--- config.mk ---
export PLATFORM = asap7
export DESIGN_NAME = disp_scan_ctrl
export DESIGN_NICKNAME = d
export VERILOG_FILES = /design/src/rtl/disp_scan_ctrl_pkg.sv /design/src/rtl/disp_clkdiv.sv /design/src/rtl/disp_scan_ctrl.sv
export VERILOG_INCLUDE_DIRS = /design/src /design/src/rtl
export SDC_FILE = /design/constraint.sdc
export NUM_CORES = 1
export LEC_CHECK = 0
export ABC_CLOCK_PERIOD_IN_PS = 763
export BUFFER_PORTS_ARGS = -buffer_cell BUFx2_ASAP7_75t_R
export CELL_PAD_IN_SITES_DETAIL_PLACEMENT = 1
export CELL_PAD_IN_SITES_GLOBAL_PLACEMENT = 2
export CORE_MARGIN = 1
export CORE_UTILIZATION = 44
export CORNER = TC
export CTS_CLUSTER_DIAMETER = 40
export CTS_CLUSTER_SIZE = 40
export DETAILED_ROUTE_END_ITERATION = 10
export HOLD_SLACK_MARGIN = 6.0
export MAX_ROUTING_LAYER = M5
export PLACE_DENSITY_LB_ADDON = 0.1
export SLEW_MARGIN = 20
export SYNTH_ARGS = -nofsm -noshare
export SYNTH_HDL_FRONTEND = slang
export SYNTH_SLANG_ARGS = --single-unit
--- constraint.sdc ---
# times in ps, capacitances in fF
create_clock -name clk -period 763 [get_ports clk]
set_input_delay 152.6 -clock clk [delete_from_list [all_inputs] [get_ports clk]]
set_output_delay 152.6 -clock clk [all_outputs]
set_load 0.5 [all_outputs]
--- src/rtl/disp_defs.vh ---
// Shared display defines: reset values and scan limits common to display blocks.
`ifndef DISP_DEFS_VH
`define DISP_DEFS_VH
`define DISP_BLANK_RST 4'hF
`define DISP_SCAN_LAST 2'b11
`endif

--- src/rtl/disp_scan_ctrl_pkg.sv ---
// Types, constants and helpers for the scanned 4-digit display controller.
package disp_scan_ctrl_pkg;
`include "disp_defs.vh"

    localparam logic [3:0] BLANK_RST = `DISP_BLANK_RST;
    localparam logic [1:0] SCAN_LAST = `DISP_SCAN_LAST;

    typedef enum logic {StIdle, StPend} upd_state_e;

    typedef struct packed {
        logic [15:0] data;
        logic [3:0]  point;
        logic [3:0]  blank;
        logic [3:0]  blink;
        logic        lzs;
    } disp_cfg_t;

    // Digit i (i>=1) is a leading zero when it and every digit above it are zero.
    function automatic logic [3:0] lz_mask(input logic [15:0] d, input logic en);
        logic [3:0] m;
        m[3] = en && (d[15:12] == 4'h0);
        m[2] = m[3] && (d[11:8] == 4'h0);
        m[1] = m[2] && (d[7:4] == 4'h0);
        m[0] = 1'b0;
        return m;
    endfunction
endpackage

--- src/rtl/disp_clkdiv.sv ---
// Free-running scan divider; tick marks the last cycle of each digit slot.
module disp_clkdiv #(
    parameter int unsigned DIV_W = 17
) (
    input  logic clk,
    input  logic rst_n,
    output logic tick
);
    logic [DIV_W-1:0] div_cnt;

    always_ff @(posedge clk or negedge rst_n) begin
        if (!rst_n) begin
            div_cnt <= '0;
        end else begin
            div_cnt <= div_cnt + 1'b1;
        end
    end

    assign tick = &div_cnt;
endmodule

--- src/rtl/disp_scan_ctrl.sv ---
// Scanned 4-digit display controller; updates are double-buffered to frame boundaries.
module disp_scan_ctrl
    import disp_scan_ctrl_pkg::*;
#(
    parameter int unsigned DIV_W   = 17,
    parameter int unsigned BLINK_W = 5
) (
    input  logic        clk,
    input  logic        rst_n,
    input  logic        wr_en,
    input  logic [15:0] wr_data,
    input  logic [3:0]  wr_point,
    input  logic [3:0]  wr_blank,
    input  logic [3:0]  wr_blink,
    input  logic        wr_lzs,
    output logic        busy,
    output logic        upd_done,
    output logic [1:0]  Scan,
    output logic [15:0] Hexs,
    output logic [3:0]  point,
    output logic [3:0]  LES
);
    logic               tick;
    logic               frame_end;
    logic               commit;
    upd_state_e         state_q, state_d;
    disp_cfg_t          shadow_q, shadow_d;
    disp_cfg_t          wr_cfg, commit_cfg;
    logic [3:0]         blank_q;
    logic [3:0]         blink_q;
    logic               lzs_q;
    logic [BLINK_W-1:0] blink_cnt_q;
    logic               phase;

    disp_clkdiv #(
        .DIV_W(DIV_W)
    ) u_clkdiv (
        .clk  (clk),
        .rst_n(rst_n),
        .tick (tick)
    );

    assign frame_end = tick && (Scan == SCAN_LAST);
    assign wr_cfg    = '{data: wr_data, point: wr_point, blank: wr_blank,
                         blink: wr_blink, lzs: wr_lzs};

    // A write landing on frame_end bypasses the shadow and commits directly.
    always_comb begin
        state_d    = state_q;
        shadow_d   = shadow_q;
        commit     = 1'b0;
        commit_cfg = shadow_q;
        if (frame_end) begin
            state_d = StIdle;
            if (wr_en) begin
                commit     = 1'b1;
                commit_cfg = wr_cfg;
            end else if (state_q == StPend) begin
                commit = 1'b1;
            end
        end else if (wr_en) begin
            state_d  = StPend;
            shadow_d = wr_cfg;
        end
    end

    always_ff @(posedge clk or negedge rst_n) begin
        if (!rst_n) begin
            state_q  <= StIdle;
            shadow_q <= '0;
        end else begin
            state_q  <= state_d;
            shadow_q <= shadow_d;
        end
    end

    always_ff @(posedge clk or negedge rst_n) begin
        if (!rst_n) begin
            Scan        <= 2'b00;
            blink_cnt_q <= '0;
            upd_done    <= 1'b0;
            Hexs        <= 16'h0000;
            point       <= 4'h0;
            blank_q     <= BLANK_RST;
            blink_q     <= 4'h0;
            lzs_q       <= 1'b0;
        end else begin
            upd_done <= commit;
            if (tick) begin
                Scan <= Scan + 2'd1;
            end
            if (frame_end) begin
                blink_cnt_q <= blink_cnt_q + 1'b1;
            end
            if (commit) begin
                Hexs    <= commit_cfg.data;
                point   <= commit_cfg.point;
                blank_q <= commit_cfg.blank;
                blink_q <= commit_cfg.blink;
                lzs_q   <= commit_cfg.lzs;
            end
        end
    end

    assign busy  = (state_q == StPend);
    assign phase = blink_cnt_q[BLINK_W-1];
    assign LES   = blank_q | (blink_q & {4{phase}}) | lz_mask(Hexs, lzs_q);
endmodule

# --- After elaboration in Yosys (flattened, before gate mapping) ---
# Cells that the tools add are included.
word_totals:
  register_bits: 84
  output_inout_bits: 28
  word_cells: 38
classes:
  n_addsub: 3
  n_eq_ne: 1
  n_mux: 7
  n_bitwise: 3
  reduce_logical: 9
ops:
  columns: ["cell", "n"]
  rows:
  - ["two-way mux 29 bit", 2]
  - ["adder 17 x 1 -> 17 bit, second input constant", 1]
  - ["AND reduction 17 bit", 1]
  - ["logical NOT 4 bit", 3]
  - ["OR 4 bit", 2]
  - ["adder 5 x 1 -> 5 bit, second input constant", 1]
  - ["two-way mux 1 bit", 5]
  - ["AND 4 bit", 1]
  - ["logical AND 1 bit", 4]
  - ["adder 2 x 1 -> 2 bit, second input constant", 1]
  - ["== test 2 bit, second input constant", 1]
  - ["nonzero test 2 bit", 1]

# --- Logic depth before layout (Yosys ltp) ---
# Gate-level depths: netlist of run 1.
logic_depth:
  depth_word: 5
  depth_mapped: 8
  mapped_depth_nobuf: 6

# --- Cells and area by module ---
# Synthesis of run 1 repeated with hierarchy kept, for this count alone.
unflattened:
  cells_unflattened: 369
  area_unflattened_um2: 58.058
modules_own_cells:
  columns: ["mod", "n_inst", "cells_per_inst", "area_each_um2", "seq_area_each_um2"]
  rows:
  - ["disp_scan_ctrl", 1, 317, 47.531, 25.398]
  - ["disp_clkdiv", 1, 52, 10.527, 6.444]

# --- Worst setup path before layout of run 1 ---
# No wires, ideal clock.
synth_timing:
  path_kind: "reg-to-output"
  start: "register lzs_q"
  end: "output port LES[2]"
  arrival_ps: 174.2
  required_time_ps: 610.4
  path_slack_ps: 436.2
  stages_incl_launch_ff: 5
  path_cell_list: "DFFASRHQNx1 INVx1 AND5x1 AND5x1 OR2x2"
synth_between:
  elab_chain_len: 3
synth_lines:
  columns: ["element", "line_no", "rtl"]
  rows:
  - ["start: declaration", "disp_scan_ctrl.sv:31", "logic lzs_q;"]
  - ["start signal: assignment", "disp_scan_ctrl.sv:100", "lzs_q <= commit_cfg.lzs;"]
  - ["logical AND 1 bit", "disp_scan_ctrl_pkg.sv:21", "m[3] = en && (d[15:12] == 4'h0);"]
  - ["logical AND 1 bit", "disp_scan_ctrl_pkg.sv:22", "m[2] = m[3] && (d[11:8] == 4'h0);"]
  - ["OR 4 bit", "disp_scan_ctrl.sv:107", "assign LES = blank_q | (blink_q & {4{phase}}) | lz_mask(Hexs, lzs_q);"]
  - ["end: declaration", "disp_scan_ctrl.sv:21", "output logic [3:0] LES"]
# Every way passes these cells.

# --- Final worst setup path of run 1 ---
layout_timing:
  start: "register u_clkdiv.div_cnt[0]"
  end: "register point[1]"
layout_between:
  elab_chain_len: 3
  elab_cells_between_ends: 4
layout_lines:
  columns: ["element", "line_no", "rtl"]
  rows:
  - ["start: declaration", "disp_clkdiv.sv:9", "logic [DIV_W-1:0] div_cnt;"]
  - ["start signal: assignment", "disp_clkdiv.sv:15", "div_cnt <= div_cnt + 1'b1;"]
  - ["AND reduction 17 bit *", "disp_clkdiv.sv:19", "assign tick = &div_cnt;"]
  - ["logical AND 1 bit *", "disp_scan_ctrl.sv:43", "assign frame_end = tick && (Scan == SCAN_LAST);"]
  - ["two-way mux 29 bit / two-way mux 1 bit (equally long branches)", "disp_scan_ctrl.sv:53", "if (frame_end) begin"]
  - ["end signal: assignment", "disp_scan_ctrl.sv:97", "point <= commit_cfg.point;"]
  - ["end: declaration", "disp_scan_ctrl.sv:20", "output logic [3:0] point,"]
# Every way passes the cells marked *; elsewhere a longest branch is shown, timed or not.
# A chain may end at the register's enable or synchronous reset.

==> impl_table.tex, run 1 <==
\begin{tabular}{lr}
\hline
Metric & Value \\
\hline
\multicolumn{2}{l}{\textbf{Final layout}} \\
\quad Design area & 68.12 µm² \\
\quad P\&R area growth vs syn & 19.86\% \\
\quad Share of final-layout standard cells stronger than drive strength 1 & 29.98\% \\
\quad Final-stage net count & 514 \\
\quad Antenna diodes & 0 \\
\quad Filler Cell Count & 859 \\
\multicolumn{2}{l}{\textbf{CTS}} \\
\quad Buffers inserted during post-CTS setup optimization & 0 \\
\quad Number of H-tree levels & 3 \\
\quad TritonCTS clock tree & done \\
\quad Post-CTS clock slew at the launch and capture registers of the worst setup and hold paths & 25 ps \\
\quad CTS resizes & 0 \\
\quad Latest clock arrival within the worst-skew pair & 64 ps \\
\quad Clk sinks & 84 \\
\quad Cts bufs inserted & 9 \\
\quad Post-CTS Hold Fix Bufs & 0 \\
\quad Root buffer cell & BUFx4\_ASAP7\_75t\_R \\
\quad Bufs on Longest Clock Path & 2 \\
\multicolumn{2}{l}{\textbf{Hold path}} \\
\quad Cell depth of the worst min-delay path & 1 \\
\quad Min-delay src & blank\_q[3]\$\_DFFE\_PN1P\_ \\
\quad Hold Crit Class & flip-flop to flip-flop \\
\quad Worst Hold End & blank\_q[3]\$\_DFFE\_PN1P\_ \\
\multicolumn{2}{l}{\textbf{Synthesis}} \\
\quad Most used standard cells in the synthesized netlist & DFFASRHQNx1\_ASAP7\_75t\_R (84), AO21x1\_ASAP7\_75t\_R (30), INVx1\_ASAP7\_75t\_R (30), NAND2x1\_ASAP7\_75t\_R (30), OA211x2\_ASAP7\_75t\_R (30) \\
\quad Async set-or-reset flop fraction in the synthesized netlist & 100.0\% \\
\quad Register area share after synthesis & 56.03\% \\
\quad Yosys Warn Count & 1 \\
\quad Largest cells by area after synthesis & DFFASRHQNx1\_ASAP7\_75t\_R (56\%), OA211x2\_ASAP7\_75t\_R (6.2\%), AOI21x1\_ASAP7\_75t\_R (5.7\%) \\
\quad Post-synthesis area per instance & 0.1652 µm² \\
\quad Yosys top cell by area & DFFASRHQNx1\_ASAP7\_75t\_R \\
\quad Post-synthesis cell area & 56.83 µm² \\
\quad Most instantiated flip-flop cell in the synthesis netlist & DFFASRHQNx1\_ASAP7\_75t\_R \\
\quad Share of Yosys cell area claimed by the top area cell type & 56.03\% \\
\quad Synth unique cells & 25 \\
\quad Most numerous cell in the Yosys netlist & DFFASRHQNx1\_ASAP7\_75t\_R \\
\quad Cell count after synthesis & 344 \\
\quad Count of state elements after synthesis & 84 \\
\multicolumn{2}{l}{\textbf{Setup path}} \\
\quad Cell with the biggest individual delay on the critical path & OR3x2\_ASAP7\_75t\_R \\
\quad Category of the worst setup path capture point & flip-flop \\
\quad Setup slack of the worst register-to-register path & 316 ps \\
\quad Depth of the most critical reg-to-reg path & 6 \\
\quad Number of buffers and inverters on the critical path & 1 \\
\quad Category of cells accounting for the largest share of critical-path delay & simple AND/OR/NAND/NOR gates \\
\quad Critical R2R Launch & u\_clkdiv.div\_cnt[0]\$\_DFF\_PN0\_ \\
\quad Maximum net fanout on the critical path & 30 \\
\quad Destination of the worst register-to-register timing path & point[1]\$\_DFFE\_PN0P\_ \\
\quad CP Data Arrival Time & 494 ps \\
\quad Category of the most critical setup path & flip-flop to flip-flop \\
\quad Cells traversed along the worst timing path & OR5x1, OR2x2, OR3x2, INVx3, OA211x2, AO21x2 \\
\quad Delay contributed by the slowest stage of the critical path & 99 ps \\
\quad CP required & 809 ps \\
\quad Startpoint kind of the worst setup timing path & flip-flop \\
\multicolumn{2}{l}{\textbf{Timing}} \\
\quad Setup Viol. Count Final & 0 \\
\quad Final count of hold timing violations & 0 \\
\quad Post-layout minimum cycle time & 447.4 ps \\
\quad Slew headroom & 44.35\% \\
\quad Post-route worst hold slack & 55.69 ps \\
\quad Maximum clock frequency & 2235 MHz \\
\quad Ratio of final minimum period to clock period & 58.64\% \\
\quad Max Transition Viols Final & 0 \\
\quad Fin worst setup slack & 315.6 ps \\
\quad Worst clock skew & 4.194 ps \\
\quad RSZ-0062 raised after global routing & false \\
\quad Final sum of negative setup slack & 0 ps \\
\quad Transition time at the pin with the least slew margin & 178.1 ps \\
\multicolumn{2}{l}{\textbf{Floorplan}} \\
\quad Die Span X & 13.37 µm \\
\quad Die footprint & 178.6 µm² \\
\quad Number of I/O pins & 60 \\
\quad FP Rows & 41 \\
\quad Die height & 13.37 µm \\
\quad Effective utilization at floorplan & 45.49\% \\
\quad Core region area & 124.9 µm² \\
\multicolumn{2}{l}{\textbf{GRT}} \\
\quad Pin count of the biggest net entering global routing & 59 \\
\quad Total global routing track utilization & 9.689\% \\
\quad Overall overflow remaining after global route & 0 \\
\quad Number of global-route vias before repair & 3554 \\
\quad First-pass GRT wire length & 1697 µm \\
\multicolumn{2}{l}{\textbf{Routing}} \\
\quad Via count & 3558 \\
\quad Via density & 6.253 \\
\quad Iteration count of the initial detailed-routing pass & 3 \\
\quad Detailed-route wire length & 1013 µm \\
\quad Iter 0 DRT Violations & 113 \\
\quad Post-detailed-route count of antenna-violating nets & 0 \\
\quad Total length of routed M4 wires & 55 µm \\
\quad Uppermost layer routed & M5 \\
\quad Routed length on M2 & 411 µm \\
\quad Average wire per cell in the routed design & 1.780 µm \\
\quad Drt drc & 0 \\
\quad Routed length on M3 & 496 µm \\
\multicolumn{2}{l}{\textbf{Placed design}} \\
\quad IO buf count & 59 \\
\quad Pre-CTS setup slack & 279.1 ps \\
\quad HPWL after detailed placement & 690.1 µm \\
\quad Placer congestion estimate & 0.5123 \\
\quad Placed inst area & 65.54 µm² \\
\multicolumn{2}{l}{\textbf{Pwr}} \\
\quad Reported leakage power & 44.99 nW \\
\quad Total power & 0.0002265 W \\
\quad Cell area power density & 3326 nW/µm² \\
\quad Maximum VDD drop & 1.573 mV \\
\multicolumn{2}{l}{\textbf{Job}} \\
\quad MaxCap Viol Count & 0 \\
\multicolumn{2}{l}{\textbf{Run status}} \\
\quad Result of the run & finished, final reports clean \\
\hline
\end{tabular}
-- cells in the final DEF, fill, tap and decap left out, drive strengths merged --
| cell | Yosys | routed |
|---|---|---|
| OR5 | 2 | 2 |
| AND2 | 5 | 5 |
| AOI21 | 28 | 28 |
| OR4 | 2 | 2 |
| AND4 | 1 | 1 |
| BUF | 19 | 77 |
| XOR2 | 16 | 16 |
| OA21 | 3 | 3 |
| AO21 | 31 | 31 |
| INV | 31 | 33 |
| XNOR2 | 2 | 2 |
| AND5 | 2 | 2 |
| NOR2 | 29 | 29 |
| NAND2 | 30 | 30 |
| OR2 | 8 | 8 |
| OR3 | 12 | 12 |
| DFFASRHQN | 84 | 84 |
| OA211 | 30 | 30 |
| TIEHI | 1 | 84 |
| OAI21 | 8 | 8 |
-- per-layer routing --
| metal | vias to the layer above | track usage [%] |
|---|---|---|
| M1 | 1336 | - |
| M6 | 0 | - |
| M5 | 0 | 3.455 |
| M2 | 2025 | 16.38 |
| M7 | - | - |
| M3 | 146 | 14.69 |
| M4 | 51 | 2.081 |
-- how the worst max path moves through the flow --
stage / from / to / slack [ps] / depth (start not counted)
final: u_clkdiv.div_cnt[0]$_DFF_PN0_ / point[1]$_DFFE_PN0P_ / 316 / 6
after global routing: u_clkdiv.div_cnt[0]$_DFF_PN0_ / point[1]$_DFFE_PN0P_ / 297 / 6
after CTS: u_clkdiv.div_cnt[0]$_DFF_PN0_ / point[1]$_DFFE_PN0P_ / 313 / 6
after detailed placement: wr_en / shadow_q[10]$_DFFE_PN0N_ / 279 / 4
after global placement: wr_en / shadow_q[10]$_DFFE_PN0N_ / 283 / 4
after floorplan: lzs_q$_DFFE_PN0P_ / LES[2] / 436 / 4
-- final cells by class --
type	count	area (µm²)	area share, %
sequential	84	31.84	46.75
multi-input combinational	209	21.75	31.93
timing repair buffer	63	5.074	7.449
tie	84	3.674	5.394
tap	82	2.391	3.510
clock buffer	14	1.852	2.718
inverter	31	1.385	2.033
clock inverter	2	0.1458	0.2140
-- cells by family (layout without fill, tap and decap cells) --
family	after synthesis	count (layout)	synth area share (%)
other cells	1	84	0.07696
simple gates	91	91	14.32
xor+xnor	18	18	5.080
compound gates	100	100	18.88
flops	84	84	56.03
buf+inv	50	110	5.618
-- sequential cells by signal, summed over array words and instances, names as in the netlist --
name / cells
upd_done: 1
shadow_q: 29
blink_q: 4
point: 4
Hexs: 16
u_clkdiv.div_cnt: 17
busy: 1
Scan: 2
blink_cnt_q: 5
lzs_q: 1
blank_q: 4
-- through the flow --
| stage | std cells | util [%] |
|---|---|---|
| CTS | 567 | 54.06 |
| finish | 569 | 54.52 |
| detailed placement | 551 | 52.46 |
| global placement | 551 | 52.46 |
| floorplan | 427 | - |
| global route | 569 | 54.52 |
-- report_power, final --
part	internal (W)	switching, W	leakage, nW
Sequential	0.000104	0.00000560	14.5
Combinational	0.0000118	0.0000156	28.0
Clock	0.0000463	0.0000435	2.56
Total	0.000162	0.0000648	45.0
(Power assumes the default switching activity.)
==> run 2, diff against run 1 <==
- ABC_AREA: default -> 1
- ABC_CLOCK_PERIOD_IN_PS: 763 -> 470
- CORE_UTILIZATION: 44 -> 41
- clock period: 763 -> 470 ps (I/O delays scaled with it)
==> impl_table.tex, run 2 <==
\begin{tabular}{lr}
\hline
Metric & Value \\
\hline
\multicolumn{2}{l}{\textbf{Timing}} \\
\quad Maximum clock frequency & 2545 MHz \\
\quad Setup Viol. Count Final & 0 \\
\quad Final sum of negative setup slack & 0 ps \\
\quad Post-layout minimum cycle time & 392.9 ps \\
\quad Final count of hold timing violations & 0 \\
\quad Worst clock skew & 4.297 ps \\
\quad Ratio of final minimum period to clock period & 83.61\% \\
\quad RSZ-0062 raised after global routing & false \\
\quad Slew headroom & 42.83\% \\
\quad Transition time at the pin with the least slew margin & 182.9 ps \\
\quad Max Transition Viols Final & 0 \\
\multicolumn{2}{l}{\textbf{Final layout}} \\
\quad Antenna diodes & 0 \\
\quad Registers with the highest flip-flop counts & shadow\_q (29), u\_clkdiv.div\_cnt (17), Hexs (16) \\
\quad Most flop-heavy register & shadow\_q \\
\quad P\&R area growth vs syn & 17.26\% \\
\quad Most frequent cells in the layout & DFFASRHQNx1\_ASAP7\_75t\_R (84), TIEHIx1\_ASAP7\_75t\_R (84), NAND2x1\_ASAP7\_75t\_R (68), OAI21x1\_ASAP7\_75t\_R (60), BUFx2\_ASAP7\_75t\_R (60) \\
\quad Final-stage net count & 605 \\
\quad Max reg flops & 29 \\
\quad Filler Cell Count & 1042 \\
\quad Final Util & 49.53\% \\
\quad Share of final-layout standard cells stronger than drive strength 1 & 19.72\% \\
\multicolumn{2}{l}{\textbf{Setup path}} \\
\quad Cells traversed along the worst timing path & NOR2x2, NAND2x2, NOR2x2, NAND2x2, NOR2x2, NAND2x2, BUFx10, BUFx24, OAI21x1, NAND2x1 \\
\quad Depth of the most critical reg-to-reg path & 10 \\
\quad Cell with the biggest individual delay on the critical path & DFFASRHQNx1\_ASAP7\_75t\_R \\
\quad Instance count on the critical path & 10 \\
\quad Category of the worst setup path capture point & flip-flop \\
\quad Critical R2R Launch & u\_clkdiv.div\_cnt[0]\$\_DFF\_PN0\_ \\
\quad Category of the most critical setup path & flip-flop to flip-flop \\
\quad Destination of the worst register-to-register timing path & blank\_q[0]\$\_DFFE\_PN1P\_ \\
\quad Startpoint kind of the worst setup timing path & flip-flop \\
\quad Maximum net fanout on the critical path & 69 \\
\quad CP Data Arrival Time & 440 ps \\
\quad CP required & 517 ps \\
\quad Delay contributed by the slowest stage of the critical path & 76 ps \\
\quad Number of buffers and inverters on the critical path & 2 \\
\quad Category of cells accounting for the largest share of critical-path delay & simple AND/OR/NAND/NOR gates \\
\quad Setup slack of the worst register-to-register path & 77 ps \\
\multicolumn{2}{l}{\textbf{Routing}} \\
\quad Drt drc & 0 \\
\quad Iter 0 DRT Violations & 78 \\
\quad Via density & 6.184 \\
\quad Detailed-route wire length & 1208 µm \\
\quad Post-detailed-route count of antenna-violating nets & 0 \\
\quad Routed length on M2 & 491 µm \\
\quad Routed length on M3 & 606 µm \\
\quad Average wire per cell in the routed design & 1.803 µm \\
\quad Iteration count of the initial detailed-routing pass & 2 \\
\quad Total length of routed M4 wires & 66 µm \\
\quad Via count & 4143 \\
\multicolumn{2}{l}{\textbf{Synthesis}} \\
\quad Most numerous cell in the Yosys netlist & DFFASRHQNx1\_ASAP7\_75t\_R \\
\quad Yosys top cell by area & DFFASRHQNx1\_ASAP7\_75t\_R \\
\quad Share of Yosys cell area claimed by the top area cell type & 47.83\% \\
\quad Synth unique cells & 25 \\
\quad Most used standard cells in the synthesized netlist & DFFASRHQNx1\_ASAP7\_75t\_R (84), NAND2x1\_ASAP7\_75t\_R (68), OAI21x1\_ASAP7\_75t\_R (60) \\
\quad Yosys Warn Count & 1 \\
\quad Register area share after synthesis & 47.83\% \\
\quad Cell count after synthesis & 437 \\
\quad Count of state elements after synthesis & 84 \\
\quad Post-synthesis area per instance & 0.1523 µm² \\
\quad Post-synthesis cell area & 66.57 µm² \\
\quad Most instantiated flip-flop cell in the synthesis netlist & DFFASRHQNx1\_ASAP7\_75t\_R \\
\quad Async set-or-reset flop fraction in the synthesized netlist & 100.0\% \\
\quad Largest cells by area after synthesis & DFFASRHQNx1\_ASAP7\_75t\_R (48\%), OAI21x1\_ASAP7\_75t\_R (11\%), NAND2x1\_ASAP7\_75t\_R (8.9\%) \\
\multicolumn{2}{l}{\textbf{Floorplan}} \\
\quad Effective utilization at floorplan & 42.24\% \\
\quad FP Rows & 46 \\
\quad Die Span X & 14.74 µm \\
\quad Die height & 14.74 µm \\
\quad Core region area & 157.6 µm² \\
\quad Number of I/O pins & 60 \\
\quad Die footprint & 217.3 µm² \\
\multicolumn{2}{l}{\textbf{Job}} \\
\quad MaxCap Viol Count & 0 \\
\multicolumn{2}{l}{\textbf{Pwr}} \\
\quad Cell area power density & 4215 nW/µm² \\
\quad Maximum VDD drop & 1.481 mV \\
\quad Reported leakage power & 53.99 nW \\
\multicolumn{2}{l}{\textbf{GRT}} \\
\quad Total global routing track utilization & 9.372\% \\
\quad Pin count of the biggest net entering global routing & 94 \\
\quad First-pass GRT wire length & 1975 µm \\
\quad Overall overflow remaining after global route & 0 \\
\quad Number of global-route vias before repair & 4103 \\
\multicolumn{2}{l}{\textbf{CTS}} \\
\quad CTS resizes & 0 \\
\quad Cts bufs inserted & 9 \\
\quad Latest clock arrival within the worst-skew pair & 64 ps \\
\quad TritonCTS clock tree & done \\
\quad Post-CTS Hold Fix Bufs & 0 \\
\quad Post-CTS clock slew at the launch and capture registers of the worst setup and hold paths & 25 ps \\
\quad Number of H-tree levels & 3 \\
\quad Buffers inserted during post-CTS setup optimization & 0 \\
\quad Root buffer cell & BUFx4\_ASAP7\_75t\_R \\
\quad Clk sinks & 84 \\
\quad Bufs on Longest Clock Path & 2 \\
\multicolumn{2}{l}{\textbf{Placed design}} \\
\quad IO buf count & 59 \\
\quad HPWL after detailed placement & 837.4 µm \\
\quad Placer congestion estimate & 0.5635 \\
\multicolumn{2}{l}{\textbf{Run status}} \\
\quad Result of the run & finished, final reports clean \\
\multicolumn{2}{l}{\textbf{Hold path}} \\
\quad Hold Crit Class & input pin to asynchronous set/reset pin \\
\hline
\end{tabular}
run 2: cell count changes after synthesis, moves of 10 or more:
| cell | change |
|---|---|
| OA211x2_ASAP7_75t_R | -30 |
| NAND3x1_ASAP7_75t_R | +29 |
| OAI21x1_ASAP7_75t_R | +52 |
| OR3x1_ASAP7_75t_R | -10 |
| NOR2x1_ASAP7_75t_R | +20 |
| AOI21x1_ASAP7_75t_R | -26 |
| NAND2x1_ASAP7_75t_R | +38 |
| INVx1_ASAP7_75t_R | +14 |
run 2: report_power, final:
part	total [W]	switching, W	internal, W
clock	0.000139	0.0000721	0.0000671
combinational	0.0000422	0.0000266	0.0000156
sequential	0.000148	0.00000614	0.000141
total	0.000329	0.000105	0.000224
run 2: cell type report:
class                   count  area (µm²)  share of cell area (%)
clock buffers              14       1.677                   2.148
clock inverters             2      0.1604                  0.2055
inverters                  44       1.939                   2.484
multi-input cells         282       30.34                   38.87
flip-flops and latches     84       31.84                   40.79
well taps                  92       2.683                   3.437
tie cells                  84       3.674                   4.707
repair buffers             68       5.745                   7.359
run 2: metal layers:
layer / GRT usage (%) / share of wire [%]
M7: - / 0
M4: 1.760 / 5.5
M3: 14.91 / 50
M2: 16.03 / 41
M6: - / 0
M5: 2.375 / 3.6
run 2: worst max path at each step:
stage,from,end,slack [ps]
after floorplan,u_clkdiv.div_cnt[0]$_DFF_PN0_,shadow_q[10]$_DFFE_PN0N_,164
after global placement,u_clkdiv.div_cnt[0]$_DFF_PN0_,point[2]$_DFFE_PN0P_,125
after detailed placement,u_clkdiv.div_cnt[0]$_DFF_PN0_,Hexs[4]$_DFFE_PN0P_,119
after CTS,u_clkdiv.div_cnt[0]$_DFF_PN0_,Hexs[4]$_DFFE_PN0P_,120
after global routing,u_clkdiv.div_cnt[0]$_DFF_PN0_,blink_q[1]$_DFFE_PN0P_,67
final,u_clkdiv.div_cnt[0]$_DFF_PN0_,blank_q[0]$_DFFE_PN1P_,77
run 2: cells by family after synthesis:
| family | after synthesis | share of synthesized area (%) |
|---|---|---|
| simple gates | 164 | 25.45 |
| flops | 84 | 47.83 |
| xor+xnor | 17 | 4.095 |
| compound gates | 101 | 16.03 |
| other cells | 1 | 0.06570 |
| buf+inv | 70 | 6.527 |
run 2: worst reg2reg max path: stages (launching register included):
cell                     delay [ps]
DFFASRHQNx1_ASAP7_75t_R          76
NOR2x2_ASAP7_75t_R               26
NAND2x2_ASAP7_75t_R              23
NOR2x2_ASAP7_75t_R               25
NAND2x2_ASAP7_75t_R              28
NOR2x2_ASAP7_75t_R               24
NAND2x2_ASAP7_75t_R              17
BUFx10_ASAP7_75t_R               33
BUFx24_ASAP7_75t_R               46
OAI21x1_ASAP7_75t_R              61
NAND2x1_ASAP7_75t_R              18
run 2: metrics by stage:
stage,setup slack (ps),hold slack (ps),total power [W],instance area [µm²],cells
finish,77.05,35.34,0.0003291,78.06,670
global route,67.15,33.21,0.0003421,78.06,670
CTS,120.3,38.33,0.0003316,77.62,669
detailed placement,119.3,56.28,0.0001942,75.79,653
global placement,124.6,55.80,0.0001937,75.79,653
floorplan,164.4,54.25,0.0001828,70.20,520
==> run 3, diff against run 2 <==
- ABC_AREA: 1 -> 0
- ABC_CLOCK_PERIOD_IN_PS: 470 -> 400
- CORE_UTILIZATION: 41 -> 40
- clock period: 470 -> 400 ps (I/O delays scaled with it)
==> impl_table.tex, run 3 (same netlist as run 1, synthesis figures left out) <==
\begin{tabular}{lr}
\hline
Metric & Value \\
\hline
\multicolumn{2}{l}{\textbf{Final layout}} \\
\quad Design area & 67.64 µm² \\
\quad Area of the multi-input gates & 21.75 µm² \\
\quad Registers with the highest flip-flop counts & shadow\_q (29), u\_clkdiv.div\_cnt (17), Hexs (16) \\
\quad P\&R area growth vs syn & 19.01\% \\
\quad Max reg flops & 29 \\
\quad Final std cells w/o fill & 573 \\
\quad Antenna diodes & 0 \\
\quad Most flop-heavy register & shadow\_q \\
\quad Most frequent cells in the layout & DFFASRHQNx1\_ASAP7\_75t\_R (84), TIEHIx1\_ASAP7\_75t\_R (84), BUFx2\_ASAP7\_75t\_R (62) \\
\quad Combined flip-flop and latch cell area & 31.84 µm² \\
\quad Share of final-layout standard cells stronger than drive strength 1 & 29.98\% \\
\quad Filler Cell Count & 905 \\
\quad Final-stage net count & 514 \\
\multicolumn{2}{l}{\textbf{GRT}} \\
\quad Pin count of the biggest net entering global routing & 59 \\
\quad Total global routing track utilization & 9.229\% \\
\quad Overall overflow remaining after global route & 0 \\
\quad Number of global-route vias before repair & 3541 \\
\quad First-pass GRT wire length & 1745 µm \\
\multicolumn{2}{l}{\textbf{Pwr}} \\
\quad Cell area power density & 6027 nW/µm² \\
\quad Maximum VDD drop & 2.267 mV \\
\quad Reported leakage power & 44.03 nW \\
\multicolumn{2}{l}{\textbf{Floorplan}} \\
\quad FP Rows & 43 \\
\quad Core region area & 137.9 µm² \\
\quad Die height & 13.92 µm \\
\quad Die Span X & 13.92 µm \\
\quad Number of I/O pins & 60 \\
\quad Die footprint & 193.7 µm² \\
\quad Effective utilization at floorplan & 41.21\% \\
\multicolumn{2}{l}{\textbf{CTS}} \\
\quad Clk sinks & 84 \\
\quad CTS resizes & 0 \\
\quad Number of H-tree levels & 3 \\
\quad Latest clock arrival within the worst-skew pair & 64 ps \\
\quad Post-CTS Hold Fix Bufs & 0 \\
\quad Bufs on Longest Clock Path & 2 \\
\quad Post-CTS clock slew at the launch and capture registers of the worst setup and hold paths & 25 ps \\
\quad Buffers inserted during post-CTS setup optimization & 0 \\
\quad Root buffer cell & BUFx4\_ASAP7\_75t\_R \\
\quad Cts bufs inserted & 9 \\
\quad TritonCTS clock tree & done \\
\multicolumn{2}{l}{\textbf{Setup path}} \\
\quad CP Data Arrival Time & 275 ps \\
\quad Category of the worst setup path capture point & output port \\
\quad CP required & 320 ps \\
\quad Maximum net fanout on the critical path & 2 \\
\quad Startpoint kind of the worst setup timing path & flip-flop \\
\quad Category of the most critical setup path & flip-flop to output port \\
\multicolumn{2}{l}{\textbf{Timing}} \\
\quad Transition time at the pin with the least slew margin & 187.8 ps \\
\quad Setup Viol. Count Final & 0 \\
\quad Final count of hold timing violations & 0 \\
\quad Post-layout minimum cycle time & 354.9 ps \\
\quad Slew headroom & 41.32\% \\
\quad Final sum of negative setup slack & 0 ps \\
\quad RSZ-0062 raised after global routing & false \\
\quad Worst clock skew & 4.153 ps \\
\quad Maximum clock frequency & 2818 MHz \\
\quad Max Transition Viols Final & 0 \\
\quad Post-route worst hold slack & 32.98 ps \\
\quad Ratio of final minimum period to clock period & 88.72\% \\
\multicolumn{2}{l}{\textbf{Routing}} \\
\quad Detailed-route wire length & 1060 µm \\
\quad Post-detailed-route count of antenna-violating nets & 0 \\
\quad Iteration count of the initial detailed-routing pass & 3 \\
\quad Average wire per cell in the routed design & 1.850 µm \\
\quad Uppermost layer routed & M5 \\
\quad Via count & 3559 \\
\quad Drt drc & 0 \\
\quad Via density & 6.211 \\
\quad Routed length on M2 & 440 µm \\
\quad Routed length on M3 & 522 µm \\
\quad Iter 0 DRT Violations & 59 \\
\quad Total length of routed M4 wires & 49 µm \\
\multicolumn{2}{l}{\textbf{Placed design}} \\
\quad HPWL after detailed placement & 722.4 µm \\
\quad Placed inst area & 66.00 µm² \\
\quad Cell count after placement & 557 \\
\quad IO buf count & 59 \\
\quad Placer congestion estimate & 0.5436 \\
\multicolumn{2}{l}{\textbf{Hold path}} \\
\quad Hold Crit Class & input pin to asynchronous set/reset pin \\
\multicolumn{2}{l}{\textbf{Run status}} \\
\quad Result of the run & finished, final reports clean \\
\multicolumn{2}{l}{\textbf{Job}} \\
\quad MaxCap Viol Count & 0 \\
\hline
\end{tabular}
## run 3: cell count changes in the layout (fill, tap and decap cells not counted), sizes merged, moves of 3 or more
cell | previous run | this run
AND3 | 3 | 0
NOR2 | 52 | 29
OAI21 | 60 | 8
OR3 | 1 | 12
NAND3 | 29 | 0
OR2 | 0 | 8
NAND2 | 71 | 30
AOI21 | 2 | 28
BUF | 82 | 78
AO21 | 37 | 31
INV | 46 | 32
OA211 | 0 | 30
## run 3: cell type report
cell class	instances	area share [%]
clock buffer	15	2.307
clock inverter	1	0.1078
inverter	31	2.048
multi-input combinational	209	32.16
sequential	84	47.08
tap	86	3.708
tie	84	5.432
timing repair buffer	63	7.157
## run 3: final timing paths
kind                                                  endpoint  cells past startpoint  slack [ps]                     startpoint
worst min-delay path                  shadow_q[20]$_DFFE_PN0N_                      1          33                          rst_n
worst max register to register            point[2]$_DFFE_PN0P_                      5          59  u_clkdiv.div_cnt[0]$_DFF_PN0_
worst min register to register          blank_q[3]$_DFFE_PN1P_                      1          56         blank_q[3]$_DFFE_PN1P_
max in group asynchronous       u_clkdiv.div_cnt[11]$_DFF_PN0_                      2         253                          rst_n
worst max-delay path                                    LES[2]                      5          45              lzs_q$_DFFE_PN0P_
min in group clk                      shadow_q[13]$_DFFE_PN0N_                      2          36                     wr_data[0]
## run 3: through the flow
stage          total power (W)  utilization [%]  setup slack (ps)
2_1_floorplan        0.0002446                -             82.20
3_3_place_gp         0.0002649            47.85             64.92
3_5_place_dp         0.0002660            47.85             61.99
4_1_cts              0.0004121            49.04             39.07
5_1_grt              0.0004239            49.04             31.14
6_report             0.0004076            49.04             45.11
## run 3: per-layer routing
layer / global-route usage (%) / vias to the layer above
M2: 15.93 / 2060
M4: 1.785 / 47
M3: 13.81 / 116
M6: - / 0
M1: - / 1336
M5: 3.318 / 0
M7: - / -
## run 3: critical path, stage by stage, from the launching register on
cell	delay [ps]
DFFASRHQNx1_ASAP7_75t_R	68
INVx1_ASAP7_75t_R	13
AND5x1_ASAP7_75t_R	40
AND5x1_ASAP7_75t_R	48
OR2x2_ASAP7_75t_R	24
BUFx2_ASAP7_75t_R	17
## run 3: where the power goes
part           internal, W  leakage, nW  total (W)  switching, W
registers         0.000198         14.5   0.000208     0.0000106
logic            0.0000217         27.7  0.0000518     0.0000301
clock network    0.0000678         1.90   0.000148     0.0000797
total             0.000287         44.0   0.000408      0.000120
